### config.mk
export PLATFORM = ihp-sg13g2
export DESIGN_NAME = game_ctrl
export DESIGN_NICKNAME = d
export VERILOG_FILES = /design/src/rtl/game_ctrl.sv
export SDC_FILE = /design/constraint.sdc
export NUM_CORES = 1
export LEC_CHECK = 0
export BUFFER_PORTS_ARGS = -buffer_cell sg13g2_buf_1
export CAP_MARGIN = 20
export CORE_AREA = 18 18 81 84
export CTS_BUF_LIST = sg13g2_buf_8
export DETAILED_ROUTE_END_ITERATION = 7
export DIE_AREA = 0 0 99 102
export HOLD_SLACK_MARGIN = 0.12
export SKIP_CTS_REPAIR_TIMING = 1
export SYNTH_ARGS = -nofsm -noshare
export SYNTH_HDL_FRONTEND = slang
export SYNTH_SLANG_ARGS = --single-unit
### constraint.sdc
create_clock -name clk -period 1.1 [get_ports clk]
set_clock_uncertainty 0.2 [all_clocks]
set_input_delay 0.055 -clock clk [delete_from_list [all_inputs] [get_ports clk]]
set_output_delay 0.055 -clock clk [all_outputs]
set_load 0.02 [all_outputs]
### src/rtl/game_ctrl.sv
// Pong-style game controller: sequences new game, play, ball reload and game over,
// and keeps the two-digit BCD score and the count of spare balls.
module game_ctrl #(
    parameter int BALLS_INIT = 3
) (
    input  logic       clk,
    input  logic       reset,
    input  logic [1:0] btn,
    input  logic       frame_tick,
    input  logic       hit,
    input  logic       miss,
    input  logic       timer_up,
    output logic       timer_start,
    output logic       timer_tick,
    output logic       graph_still,
    output logic       game_over,
    output logic [1:0] balls,
    output logic [3:0] dig0,
    output logic [3:0] dig1
);

    typedef enum logic [1:0] {
        NEWGAME,
        PLAY,
        NEWBALL,
        OVER
    } state_e;

    localparam logic [1:0] BALLS_RST = 2'(BALLS_INIT);

    state_e     state_q, state_d;
    logic [1:0] balls_q, balls_d;
    logic [3:0] dig0_q, dig0_d;
    logic [3:0] dig1_q, dig1_d;
    logic       press;

    assign press = |btn;

    always_ff @(posedge clk or posedge reset) begin
        if (reset) begin
            state_q <= NEWGAME;
            balls_q <= BALLS_RST;
            dig0_q  <= 4'd0;
            dig1_q  <= 4'd0;
        end else begin
            state_q <= state_d;
            balls_q <= balls_d;
            dig0_q  <= dig0_d;
            dig1_q  <= dig1_d;
        end
    end

    always_comb begin
        state_d     = state_q;
        balls_d     = balls_q;
        dig0_d      = dig0_q;
        dig1_d      = dig1_q;
        timer_start = 1'b0;
        graph_still = 1'b1;
        game_over   = 1'b0;
        unique case (state_q)
            NEWGAME: begin
                if (press) begin
                    state_d = PLAY;
                    if (balls_q != 2'd0) balls_d = balls_q - 2'd1;
                end
            end
            PLAY: begin
                graph_still = 1'b0;
                // A miss wins over a simultaneous hit
                if (miss) begin
                    timer_start = 1'b1;
                    if (balls_q != 2'd0) begin
                        state_d = NEWBALL;
                        balls_d = balls_q - 2'd1;
                    end else begin
                        state_d = OVER;
                    end
                end else if (hit) begin
                    if (dig0_q == 4'd9) begin
                        dig0_d = 4'd0;
                        dig1_d = (dig1_q == 4'd9) ? 4'd0 : dig1_q + 4'd1;
                    end else begin
                        dig0_d = dig0_q + 4'd1;
                    end
                end
            end
            NEWBALL: begin
                if (timer_up && press) state_d = PLAY;
            end
            OVER: begin
                game_over = 1'b1;
                if (timer_up) begin
                    state_d = NEWGAME;
                    balls_d = BALLS_RST;
                    dig0_d  = 4'd0;
                    dig1_d  = 4'd0;
                end
            end
            default: state_d = NEWGAME;
        endcase
    end

    assign timer_tick = frame_tick;
    assign balls      = balls_q;
    assign dig0       = dig0_q;
    assign dig1       = dig1_q;

endmodule

# Word level (Yosys, flattened, before mapping)
# Index checks and enable logic that the tools add are counted.
[totals]
in_bits = 8
wordCells = 54
regBits = 12
[classes]
n_reduce_logical = 10
n_eq_ne = 12
n_mux = 25
addsub = 3
[ops]
columns = ["cell", "count"]
rows = [
  ["$mux 4", 8],
  ["$mux 2", 8],
  ["$pmux 4 s2", 2],
  ["$ne 2x2->1 const B", 7],
  ["$reduce_and 4->1", 3],
  ["$add 4x1->4 const B", 2],
  ["$eq 4x4->1 const B", 2],
  ["$pmux 2 s4", 1],
  ["$pmux 2 s3", 1],
  ["$mux 1", 5],
  ["$reduce_and 5->1", 1],
  ["$eq 2x2->1 const B", 2],
  ["$reduce_bool 2->1", 2],
  ["$reduce_bool 3->1", 1],
  ["$eq 2x1->1 const B", 1],
  ["$logic_not 2->1", 1],
  ["$reduce_or 2->1", 1],
  ["$sub 2x1->2 const B", 1],
  ["$logic_and 1x1->1", 1],
]

# Longest topological paths before layout
# Gate-level depths: netlist of the first run.
[logic_depth]
ltp_word = 6
depth_mapped = 5
depth_no_buf = 4

# Worst setup path before layout of the first run
# OpenSTA, ideal clock, no wires.
[synth_path]
path_kind = "register to register"
startpoint = "reg state_q[1]"
endpoint = "reg state_q[0]"
required_ns = 0.762
arrival_ns = 0.782
synth_period_minus_slack_ns = 1.120
path_buffers = 0
path_stages_with_launch = 4
path_slack_ns = -0.020
path_cell_list = "dfrbpq_1 -> nand2b_1 -> nor2_1 -> a221oi_1"
[synth_between]
elab_chain_len = 3
word_cells_on_any_way = 10
classes_between = "eq/ne: 7; mux: 1; reduce/logical: 2"
[synth_lines]
columns = ["element", "line_no", "text"]
rows = [
  ["start: declaration", "31", "state_e state_q, state_d;"],
  ["start signal: assignment", "46", "state_q <= state_d;"],
  ["$eq 2x2->1 (tied with other cells)", "61", "unique case (state_q)"],
  ["$ne 2x2->1 (no source line)", "-", ""],
  ["$reduce_and 4->1 (no source line)", "-", ""],
]
# Parallel ways exist; a longest one is shown, timed or not.
# A chain may end at the register's enable or synchronous reset.

# Worst setup path after layout of the first run
[layout_path]
startpoint = "reg state_q[0]"
endpoint = "reg dig1_q[2], in the netlist dig1[2]"
[layout_between]
elab_chain_len = 3
word_cells_on_any_way = 9
classes_between = "eq/ne: 6; mux: 1; reduce/logical: 2"
[layout_lines]
columns = ["element", "line_no", "text"]
rows = [
  ["$eq 2x1->1 / $eq 2x2->1 (equally long branches)", "61", ""],
  ["$ne 2x2->1 (no source line) / $reduce_bool 2->1 (equally long branches)", "-", ""],
  ["$reduce_and 5->1 (no source line)", "-", ""],
  ["end signal: assignment", "49", "dig1_q <= dig1_d;"],
  ["end: declaration", "34", "logic [3:0] dig1_q, dig1_d;"],
]
# Parallel ways exist; a longest one is shown, timed or not.

==> out/results.txt, run 1 <==
Setup repair after global routing could not meet its margin everywhere. Power spread over the standard cell area amounts to 1140 mW/mm². Critical path buffer and inverter count: 1. After clock tree synthesis, the clock-pin slew on the worst setup and hold paths is 30 ps. STA classifies the critical path endpoint as a flip-flop.

The run gives 0 as the max-fanout violation count. The signal on the critical path passes through buf_8 > nand2b_1 > o21ai_1 > nand3_1 > a21o_1. By area the synthesized netlist is led by dfrbpq_1, o21ai_1, nand2b_1. From bottom edge to top edge, the die measures 102 µm.

Of the total power, registers draw 43.4%. The routed design could run at a clock period as short as 1110 ps. The worst-case IR drop observed on VDD is 8.45 mV. Routability-driven placement finished with a final weighted congestion of 0.502.

After global routing the overflow that remains totals 0. The run gives 43 as the initial DRC count. The total area inside the core boundary comes to 0.00401 mm². In this run the number of cells on the critical path is 5.

The largest individual stage delay along the critical path comes from the cell dfrbpq_2. Entering global routing, the biggest net connects 9 pins. The clock network fraction of design power was 15.0%. The first-pass iteration count of the detailed router is 4, and the mapped cell area is 0.00132 mm². For the number of clock sinks seen by CTS, the log shows 12. Type of the worst setup path: reg2reg.

Of the total power, combinational logic draws 41.5%. Once the floorplan was initialized, standard cells occupied 32.9% of the core. dfrbpq_1 takes more of the synthesized area than any other cell. The number of well taps is 0. The commonest cells after synthesis are dfrbpq_1, o21ai_1, inv_1, nand2b_1, nor3_1. The tools report the count of distinct cell types in the synthesized netlist as 21.

The utilization of the core after routing was 44.0%. Based on the critical path, the design can be clocked at up to 0.903 GHz. The number of nets with antenna violations after detailed routing was 0. In this run the count of I/O pins placed on the die edge is 22.

The tools report the number of cells after detailed placement as 119. The total number of placement rows was 17. The worst reg2reg path depth was 5. For the worst setup path, the data required time is 910 ps.

Final wirelength: 2870 µm. The net count after synthesis is 96, and the number of buffers inserted during clock tree synthesis is 3. The run finished, with violations left.

0 antenna diodes ended up in the layout. The first global-routing pass estimated 4510 µm of wire. The tools report the via count of the first global-routing pass as 757.

The final number of hold-violating endpoints is 0, and the post-route cell area is 0.00177 mm². In the routed design, unresolved DRC markers number 0. The combined global-route utilization of all metal layers is 4.02%. Summed over all cells, the static leakage comes to 148 nW.

In this run the tool buffered the top-level ports with 19 buffer cells. The max-slew violation count is 0, and the number of nets at the end of the flow is 138. For the initial antenna violation count, the log shows 0. After synthesis, flip-flops and latches occupy 44.6% of the total area. The tool flagged a number of max-cap violations equal to 0. The worst setup path is launched from a flip-flop.

The slew of the pin with the lowest slew margin works out to 194 ps. The warning count from the yosys run was 1; the layout overhead on the synthesized area was 34.0%. The family of cells with the greatest summed delay on the critical path was compound AO/OA/AOI/OAI gates. The post-route netlist has 15.6% of its cells at a drive strength greater than 1.

Synthesis produced a netlist whose cell count is 88. The count of filler cells inserted in the layout was 263. The final routed wire length divided by cell count came out at 22.4 µm. Counting flops and latches in the post-synthesis netlist gives 12.

The highest fanout seen on the critical path was 5; the largest stage delay on the critical path was 210 ps. The class of the most critical hold timing path was in2reg. The mean cell area of the mapped netlist is 15.0 µm², and the net switching power of the design is 0.650 mW. Summed over all nets, the half-perimeter wirelength after detailed placement is 2280 µm.

Ratio of final minimum period to clock period: 101%. The number of H-tree levels came out at 1. The main flop type after synthesis is dfrbpq_1. The via density per instance was 5.77; the die width was 99 µm. After the flow finishes, the layout carries non-filler instances totaling 128. Net switching is 32.2% of the power.

CTS placed an instance of buf_8 at the clock tree root. The worst path arrival time was 920 ps. TritonCTS built the clock tree. The final reports fail on negative setup slack. The tools report the internal portion of total power as 1.37 mW.

The logs give 1 for the total setup violations reported at the end of the flow and 92.3% for the max-slew headroom at the worst pin. The die covers 0.0101 mm². Summing over every cut layer, the via total after detailed routing is 738. The number of cells on the worst hold path was 4. Area after detailed placement: 0.00156 mm².

The top cell type by area accounts for 44.6% of the synthesized area. For the largest buffer count on any clock path, the log shows 2. The latest clock arrival within the worst-skew pair is 130 ps, and the final worst-path setup slack is -7.31 ps.
==> cell type report <==
cell class              count  area [µm²]  area share, %
repair buffers             40         394           22.3
multi-input cells          65         666           37.7
clock buffers               3        70.8           4.01
flip-flops and latches     12         591           33.5
inverters                   8        43.5           2.47
==> registers in the layout, summed over array words and instances, names as in the netlist <==
signal and cells:
dig0 4, dig1 4, balls 2, state_q 2
==> cell usage in the layout (no fill, tap or decap), drive strengths merged, types with 2 or more instances in the layout <==
cell type,n
nand4,3
inv,8
nor2,3
nor4,2
nand2,6
a21o,4
o21ai,12
nand3,4
nand2b,8
a221oi,3
nor3,7
dlygate4sd3,4
and2,2
nor2b,6
a22oi,3
dfrbpq,12
buf,39
==> worst register-to-register path: stages, from the launching register on <==
cell      delay (ps)
dfrbpq_2         210
buf_8             90
nand2b_1          70
o21ai_1          180
nand3_1          110
a21o_1           130
==> cell families after synthesis <==
logic type             count (synthesis)  share of synthesized area (%)
AND/OR/NAND/NOR                       41                           29.6
AO/OA/AOI/OAI                         23                           18.6
flip-flops                            12                           44.6
buffers and inverters                 11                           6.06
XOR/XNOR                               1                           1.10
==> power groups by stage <==
stage	Sequential (mW)	Combinational, mW	Clock (mW)
after global routing	0.891	0.920	0.327
after global placement	0.863	0.732	0
after floorplan	0.930	0.424	0
final	0.877	0.839	0.304
after detailed placement	0.870	0.750	0
after CTS	0.864	0.756	0.307
==> metrics by stage <==
stage | worst slack, ps | hold slack, ps | power [mW] | setup TNS [ps]
global placement | -18.2 | -88.2 | 1.59 | -18.2
floorplan | 15.1 | -63.4 | 1.35 | 0
finish | -7.31 | 10.3 | 2.02 | -7.31
detailed placement | -32.0 | -88.2 | 1.62 | -35.5
global route | -52.2 | 28.4 | 2.14 | -184
CTS | -48.8 | -88.2 | 1.93 | -112
==> routing by layer <==
layer	share of wire (%)	vias up	wire length, µm	global-route usage, %
Metal1	-	401	-	-
Metal4	1.1	0	32	0
Metal3	42	10	1200	6.50
Metal5	0	-	0	0
Metal2	57	327	1640	9.87
==> final timing paths <==
check | startpoint | end | slack [ps]
max reg2reg | state_q[0]$_DFFE_PP0P_ | dig1[2]$_DFFE_PP0P_ | -7
max in group asynchronous | reset | dig0[2]$_DFFE_PP0P_ | 90
min in group asynchronous | reset | state_q[0]$_DFFE_PP0P_ | 440
min reg2reg | balls[1]$_DFFE_PP1P_ | state_q[0]$_DFFE_PP0P_ | 130
max | state_q[0]$_DFFE_PP0P_ | dig1[2]$_DFFE_PP0P_ | -7
min | hit | dig0[0]$_DFFE_PP0P_ | 10
No activity file was read; power rests on OpenSTA's default activity.
==> inputs of run 2 (changes only) <==
--- a/config.mk
+++ b/config.mk
@@ -12,7 +12,7 @@
 export DETAILED_ROUTE_END_ITERATION = 7
 export DIE_AREA = 0 0 99 102
 export HOLD_SLACK_MARGIN = 0.12
-export SKIP_CTS_REPAIR_TIMING = 1
 export SYNTH_ARGS = -nofsm -noshare
 export SYNTH_HDL_FRONTEND = slang
 export SYNTH_SLANG_ARGS = --single-unit
+export TNS_END_PERCENT = 20
==> constraint.sdc (replaced) <==
create_clock -name clk -period 1.25 [get_ports clk]
set_clock_uncertainty 0.2 [all_clocks]
set_input_delay 0.0625 -clock clk [delete_from_list [all_inputs] [get_ports clk]]
set_output_delay 0.0625 -clock clk [all_outputs]
set_load 0.02 [all_outputs]
==> run 2 against run 1 <==
Compared with the run above:
- the run now ends clean
- die area unchanged
- hold slack improved by 110 ps
- critical path depth increased by 2
- non-clock buffer count decreased by 4
- highest routed layer unchanged
- first-iteration DRC count decreased by 14%
- sequential share of layout area increased by 1.1 points
- critical path type is now in2reg
- combinational power decreased by 26%
==> out/results.txt, run 2 (synthesized netlist as in run 1, its figures left out) <==
The flow ran to the end, and the final reports show no timing, DRC or antenna violations. The post-route cell area came out at 0.00170 mm². The max-fanout violation count was 0. Timing would allow up to 0.825 GHz. In the layout the commonest cells are buf_1, o21ai_1, dfrbpq_1, nand2b_1, inv_1. Traced cell by cell, the critical path runs through dlygate4sd3_1 > buf_1 > nor2b_2 > a22oi_1 > buf_4 > nor4_2 > nand2b_1. The design draws 1.66 mW.

In this run the most critical hold path is launched from balls[1]$_DFFE_PP1P_. For this run, design rule violations remaining after detail routing come to 0. The highest fanout seen on the critical path was 8.

The flow inserted 0 tap cells. Number of H-tree levels: 1. Entering global routing, the biggest net connects 9 pins.

For this block, the via count after detailed routing is 729. In this run the clock root is driven by a buf_8. In this run the deepest clock path goes through 2 buffers.

The run gives 37 as the initial DRC count. After clock tree synthesis, the clock-pin slew on the worst setup and hold paths is 30 ps. The slew of the pin with the lowest slew margin was 193 ps.

The run gives 71.8 ps as the setup slack after placement. The most frequent standard cell in the layout excluding fill and tap cells was buf_1. Data on the critical path arrives at its endpoint at 1020 ps. Setup repair after global routing could not meet its margin everywhere.

Dividing the detail-routed wire length by the instance count gives 21.4 µm. The floorplan step defined a die boundary enclosing 0.0101 mm². The die is 102 µm tall. The ratio of total power to cell area is 979 mW/mm².

Family of cells with the greatest summed delay on the critical path: buffers and inverters. The count of input and output buffers works out to 19. Master of the slowest instance on the critical path: dlygate4sd3_1. The initial utilization of the core area, before any placement, comes to 32.9%. First-pass iteration count of the detailed router: 4. The number of buffers and inverters on the critical path is 3. Summing all placed instances gives a cell area of 0.00147 mm². The tool flagged a number of max-cap violations equal to 0. The final worst-path setup slack is 38.4 ps, and the top-level I/O count is 22. TritonCTS built the clock tree. Summed over all layers, the routed wires come to 2660 µm.

From left edge to right edge, the die measures 99 µm. The largest stage delay on the critical path is 350 ps, and the utilization of the core after routing is 42.3%. Data on the critical path is required at its endpoint by 1060 ps.

For the overall overflow remaining after global route, the log shows 0. The logs give 0 for the final number of hold-violating endpoints and 124 ps for the worst hold margin. The via count of the first global-routing pass was 759; the ratio of final minimum period to clock period was 96.9%. The most critical setup path has its startpoint at hit. The combined global-route utilization of all metal layers is 3.97%.

The static power due to leakage was 153 nW; the number of standard cells in the layout, taps in and fillers out was 124. The number of antenna diodes in the final layout is 0. The worst vdd rail ir drop was 15.7 mV; the detailed placer's ending HPWL was 2010 µm.

The min-delay analysis places its worst path in the category reg2reg. The tools report the latest clock arrival within the worst-skew pair as 130 ps. The via density per instance came out at 5.88.

The initial antenna violation count is 0, and the total setup violations reported at the end of the flow is 0. The number of cells after detailed placement was 111; the share of final-layout standard cells stronger than drive strength 1 was 9.68%. The type of the worst setup path is in2reg.

The worst setup path is launched from an input port. The worst pin sits at a relative slew slack of 92.3%. After layout, the minimum clock period comes to 1210 ps.

The count of nets left with antenna violations once routing finished came out at 0. The logs give 0.00401 mm² for the placeable core area and 3 for the number of buffers inserted during clock tree synthesis. The first global-routing pass estimated 4470 µm of wire. The number of nets at the end of the flow is 134.

The nature of the critical path endpoint was a flip-flop. For this design, the sink count on the clock tree is 12. The layout overhead on the synthesized area is 28.8%.

Row generation in the floorplan step produced 17 rows. Adding up every negative setup slack in the final design gives 0 ps. For the max-slew violation count, the log shows 0. The startpoint of the lowest-slack register-to-register path is state_q[0]$_DFFE_PP0P_.

Routability-driven placement finished with a final weighted congestion of 0.518.
## run 2: cell count changes in the layout (fill, tap and decap cells not counted)
cell and change:
buf_4 -1, buf_2 -1, dfrbpq_1 +2, dlygate4sd3_1 +3
dfrbpq_2 -2, buf_1 -2, nand2b_2 -1, buf_8 -3
nand2b_1 +1
## run 2: tightest hold or removal path, cell delays in order (launching register included)
cell	delay [ps]
dfrbpq_1	180
a22oi_1	80
inv_1	30
## run 2: final timing paths
path                       depth (start not counted)                     end  slack [ps]
setup / recovery                                   7     dig0[2]$_DFFE_PP0P_          40
hold / removal                                     2    balls[1]$_DFFE_PP1P_         120
setup reg to reg                                   5     dig0[2]$_DFFE_PP0P_          70
hold reg to reg                                    2    balls[1]$_DFFE_PP1P_         120
max in group asynchronous                          4     dig0[3]$_DFFE_PP0P_         210
min in group asynchronous                          3  state_q[1]$_DFFE_PP0P_         470
## run 2: routing by layer
metal	track usage (%)	up-vias	wire [µm]
Metal4	0	0	40
Metal5	0	-	0
Metal2	10.0	325	1380
Metal1	-	393	-
Metal3	6.24	11	1230
## run 2: what timing repair did
item / CTS / global route
hold buffers: 7 / 0
endpoints found under the setup margin: 0 / 8
endpoints found under the hold margin: 17 / 0
resized for setup: 0 / 3
setup buffers: 0 / 5
## run 2: where the power goes
group          switching (mW)  internal [mW]
clock network          0.0901          0.177
registers              0.0905          0.687
logic                   0.366          0.251
total                   0.546           1.12
## run 2: area by class of cell
type	count	area [µm²]
Fill cell	256	2310
Multi-Input combinational cell	65	660
Sequential cell	12	588
Timing Repair Buffer	36	334
Clock buffer	3	70.8
Inverter	8	43.5
==> inputs of run 3 (changes only) <==
--- a/config.mk
+++ b/config.mk
@@ -7,10 +7,10 @@
 export LEC_CHECK = 0
 export BUFFER_PORTS_ARGS = -buffer_cell sg13g2_buf_1
 export CAP_MARGIN = 20
-export CORE_AREA = 18 18 81 84
+export CORE_AREA = 17 17 80 83
 export CTS_BUF_LIST = sg13g2_buf_8
 export DETAILED_ROUTE_END_ITERATION = 7
-export DIE_AREA = 0 0 99 102
+export DIE_AREA = 0 0 97 100
 export HOLD_SLACK_MARGIN = 0.12
 export SYNTH_ARGS = -nofsm -noshare
 export SYNTH_HDL_FRONTEND = slang
==> run 3 against run 2 <==
Compared with the run above:
- routed wire length up 0.75%
- setup slack improved by 0.74 ps
- sequential share of layout area grew 0.79 points
- sequential power barely moved
- fmax barely moved
- first-iteration DRC count up 120%
- clock power about the same
- sequential cell count is the same
- design area shrank 1.9%
- die area is 3.9% lower
- critical path depth is 1 lower
- critical endpoint is now balls[0]$_DFFE_PP1P_
==> out/results.txt, run 3 (synthesized netlist as in run 1, its figures left out) <==
The flow ran to the end, and the final reports show no timing, DRC or antenna violations. For this run, design rule violations remaining after detail routing come to 0. After detailed routing, the average wire length per cell comes to 22.0 µm.

For this design the total switching power over the nets is 0.541 mW. The max-slew headroom at the worst pin is 87.8%, and the latest clock arrival within the worst-skew pair is 130 ps. For the antenna diode instance count, the log shows 0. Clock-pin slew was measured on the worst setup and hold paths at 30 ps.

Registers are responsible for 47.3% of the overall power. Setup violations remaining at the end of the flow were counted as 0. Entering global routing, the biggest net connects 9 pins. The type of the worst setup path was in2reg. The path class of the tightest hold or removal check is in2reg.

The die covers 0.00970 mm². Dividing total power by cell area gives a power density of 990 mW/mm². Master of the slowest instance on the critical path: dlygate4sd3_1. Summing all placed instances gives a cell area of 0.00147 mm².

Max-cap violations in this run came to 0. The shortest period the worst path allows was 1210 ps. STA puts the critical path data arrival time at 1000 ps.

Of all nets on the critical path, the largest fanout is 3. Setup slack after placement: 86.4 ps. The detailed router placed 739 vias in this run. 22 I/O pins were placed.

Count of input and output buffers: 19. The final number of hold-violating endpoints is 0. The layout overhead on the synthesized area is 26.3%, and the internal portion of total power is 1.11 mW. The first global-routing pass estimated 4510 µm of wire. The largest stage delay on the critical path came out at 360 ps.

In the layout the commonest cells are buf_1, o21ai_1, dfrbpq_1, nand2b_1, inv_1. Wire segments on Metal4 add up to 12 µm in the final route. The chip height works out to 100 µm. The run gives 0.00377 mm² as the placeable core area.

Across all hold checks on the routed design, the worst slack comes to 23.8 ps. Wire segments on Metal3 add up to 1290 µm in the final route. The startpoint class of the critical path was an input port. For this run, the total global-route usage over all layers was measured as 4.29%. The logs give 16 for the total number of placement rows and 7 for the count of hold-fix buffers inserted at cts.

For the post-route cell area, the log shows 0.00166 mm². No sink is reached through more buffers than the 2 on the longest clock path. In the routed layout, each cell is associated on average with a via count of 6.06.

For this design the static power due to leakage is 138 nW. In the final layout, the share of cells above drive strength 1 is 8.20%. The critical path goes through dlygate4sd3_1 > buf_1 > nor3_1 > nor3_1 > and2_1 > a221oi_1. Once the floorplan was initialized, standard cells occupied 34.9% of the core.

From left edge to right edge, the die measures 97 µm. Combinational logic burns 36.4% of the power. The number of H-tree levels was 1. Max-slew violation count: 0.

Max-fanout violation count: 0. Together, buffers and inverters on the worst path number 2. The tree is rooted in a buf_8. TritonCTS built the clock tree. Detailed placement finished with a half-perimeter wire length of 2060 µm. The final worst-path setup slack came out at 39.1 ps.

Based on the critical path, the design can be clocked at up to 0.826 GHz. Setup repair after global routing could not meet its margin everywhere. The family of cells with the greatest summed delay on the critical path is buffers and inverters.

The final layout contains 132 nets. The total overflow left after global routing is 0. The net switching share of the total power was 32.8%; the number of well taps was 0. The logs give 768 for the via count of the first global-routing pass and 0 ps for the total negative setup slack. Across the VDD grid, the largest voltage drop is 5.80 mV.

For the worst setup path, the data required time is 1040 ps. The run gives 0 as the initial antenna violation count. The most frequent standard cell in the layout excluding fill and tap cells is buf_1.

After detailed routing, the wire length on Metal2 is 1370 µm. The logs give 0 for the number of nets with antenna violations after detailed routing and 4 for the first-pass iteration count of the detailed router. For the pin with the worst max-slew slack, the measured transition is 307 ps. The cell that appears most often on the critical path is nor3_1.

The clock network accounts for 16.3% of the total power. The first routing iteration left 81 violations. The number of clock sinks seen by CTS is 12. The nature of the critical path endpoint was a flip-flop. After detailed routing, the total wire length is 2680 µm.

At the end of routability-driven placement, the weighted congestion stood at 0.535. Dividing the final minimum period by the clock period gives 96.9%. The number of clock buffers added by TritonCTS is 3.
-- run 3: cell types whose count changed in the layout (fill, tap and decap cells not counted) --
cell / change
buf_1: -1
buf_4: -1
dfrbpq_1: -1
dfrbpq_2: +1
dlygate4sd2_1: +1
dlygate4sd3_1: -1
nor2_1: +1
nor2_2: -1
nor3_1: +1
nor3_2: -1
-- run 3: cell type report --
class / count / area, µm²
Clock buffer: 3 / 70.8
Multi-Input combinational cell: 65 / 650
Inverter: 8 / 43.5
Sequential cell: 12 / 590
Fill cell: 245 / 2110
Timing Repair Buffer: 34 / 310
-- run 3: stage by stage --
step	power [mW]	std cells	utilization, %
2_1_floorplan	1.19	88	-
3_3_place_gp	1.35	111	39.0
3_5_place_dp	1.36	111	39.0
4_1_cts	1.65	121	43.9
5_1_grt	1.75	122	44.1
6_report	1.65	122	44.1
-- run 3: metal layers --
layer	up-vias	global-route usage (%)	share of wire, %
Metal1	390	-	-
Metal2	343	10.9	51
Metal3	6	6.84	48
Metal4	0	0	0.45
Metal5	-	0	0
-- run 3: worst paths after layout --
path	startpoint	endpoint	slack, ps	depth (start not counted)
setup / recovery	btn[0]	balls[0]$_DFFE_PP1P_	40	6
hold / removal	hit	dig0[0]$_DFFE_PP0P_	20	4
setup reg to reg	state_q[0]$_DFFE_PP0P_	balls[0]$_DFFE_PP1P_	60	5
min in group asynchronous	reset	state_q[0]$_DFFE_PP0P_	430	3
max in group asynchronous	reset	dig0[0]$_DFFE_PP0P_	220	4
hold reg to reg	balls[1]$_DFFE_PP1P_	state_q[0]$_DFFE_PP0P_	140	2
-- run 3: power by group through the flow --
stage                     sequential, mW  combinational, mW  clock (mW)
after CTS                          0.775              0.600       0.276
after detailed placement           0.779              0.580           0
final                              0.779              0.600       0.269
after global routing               0.794              0.672       0.287
after floorplan                    0.818              0.370           0
after global placement             0.776              0.572           0
-- run 3: repair_timing --
item                                   CTS  global route
resized for setup                        0             2
setup buffers                            0             1
endpoints found under the hold margin   15             3
setup endpoints to repair                0             5
-- run 3: worst register-to-register path: cells and delay by family (launching register included) --
kind | cells | stage delay (ps)
buffers and inverters | 1 | 120
flip-flops | 1 | 190
AO/OA/AOI/OAI | 1 | 110
AND/OR/NAND/NOR | 3 | 430
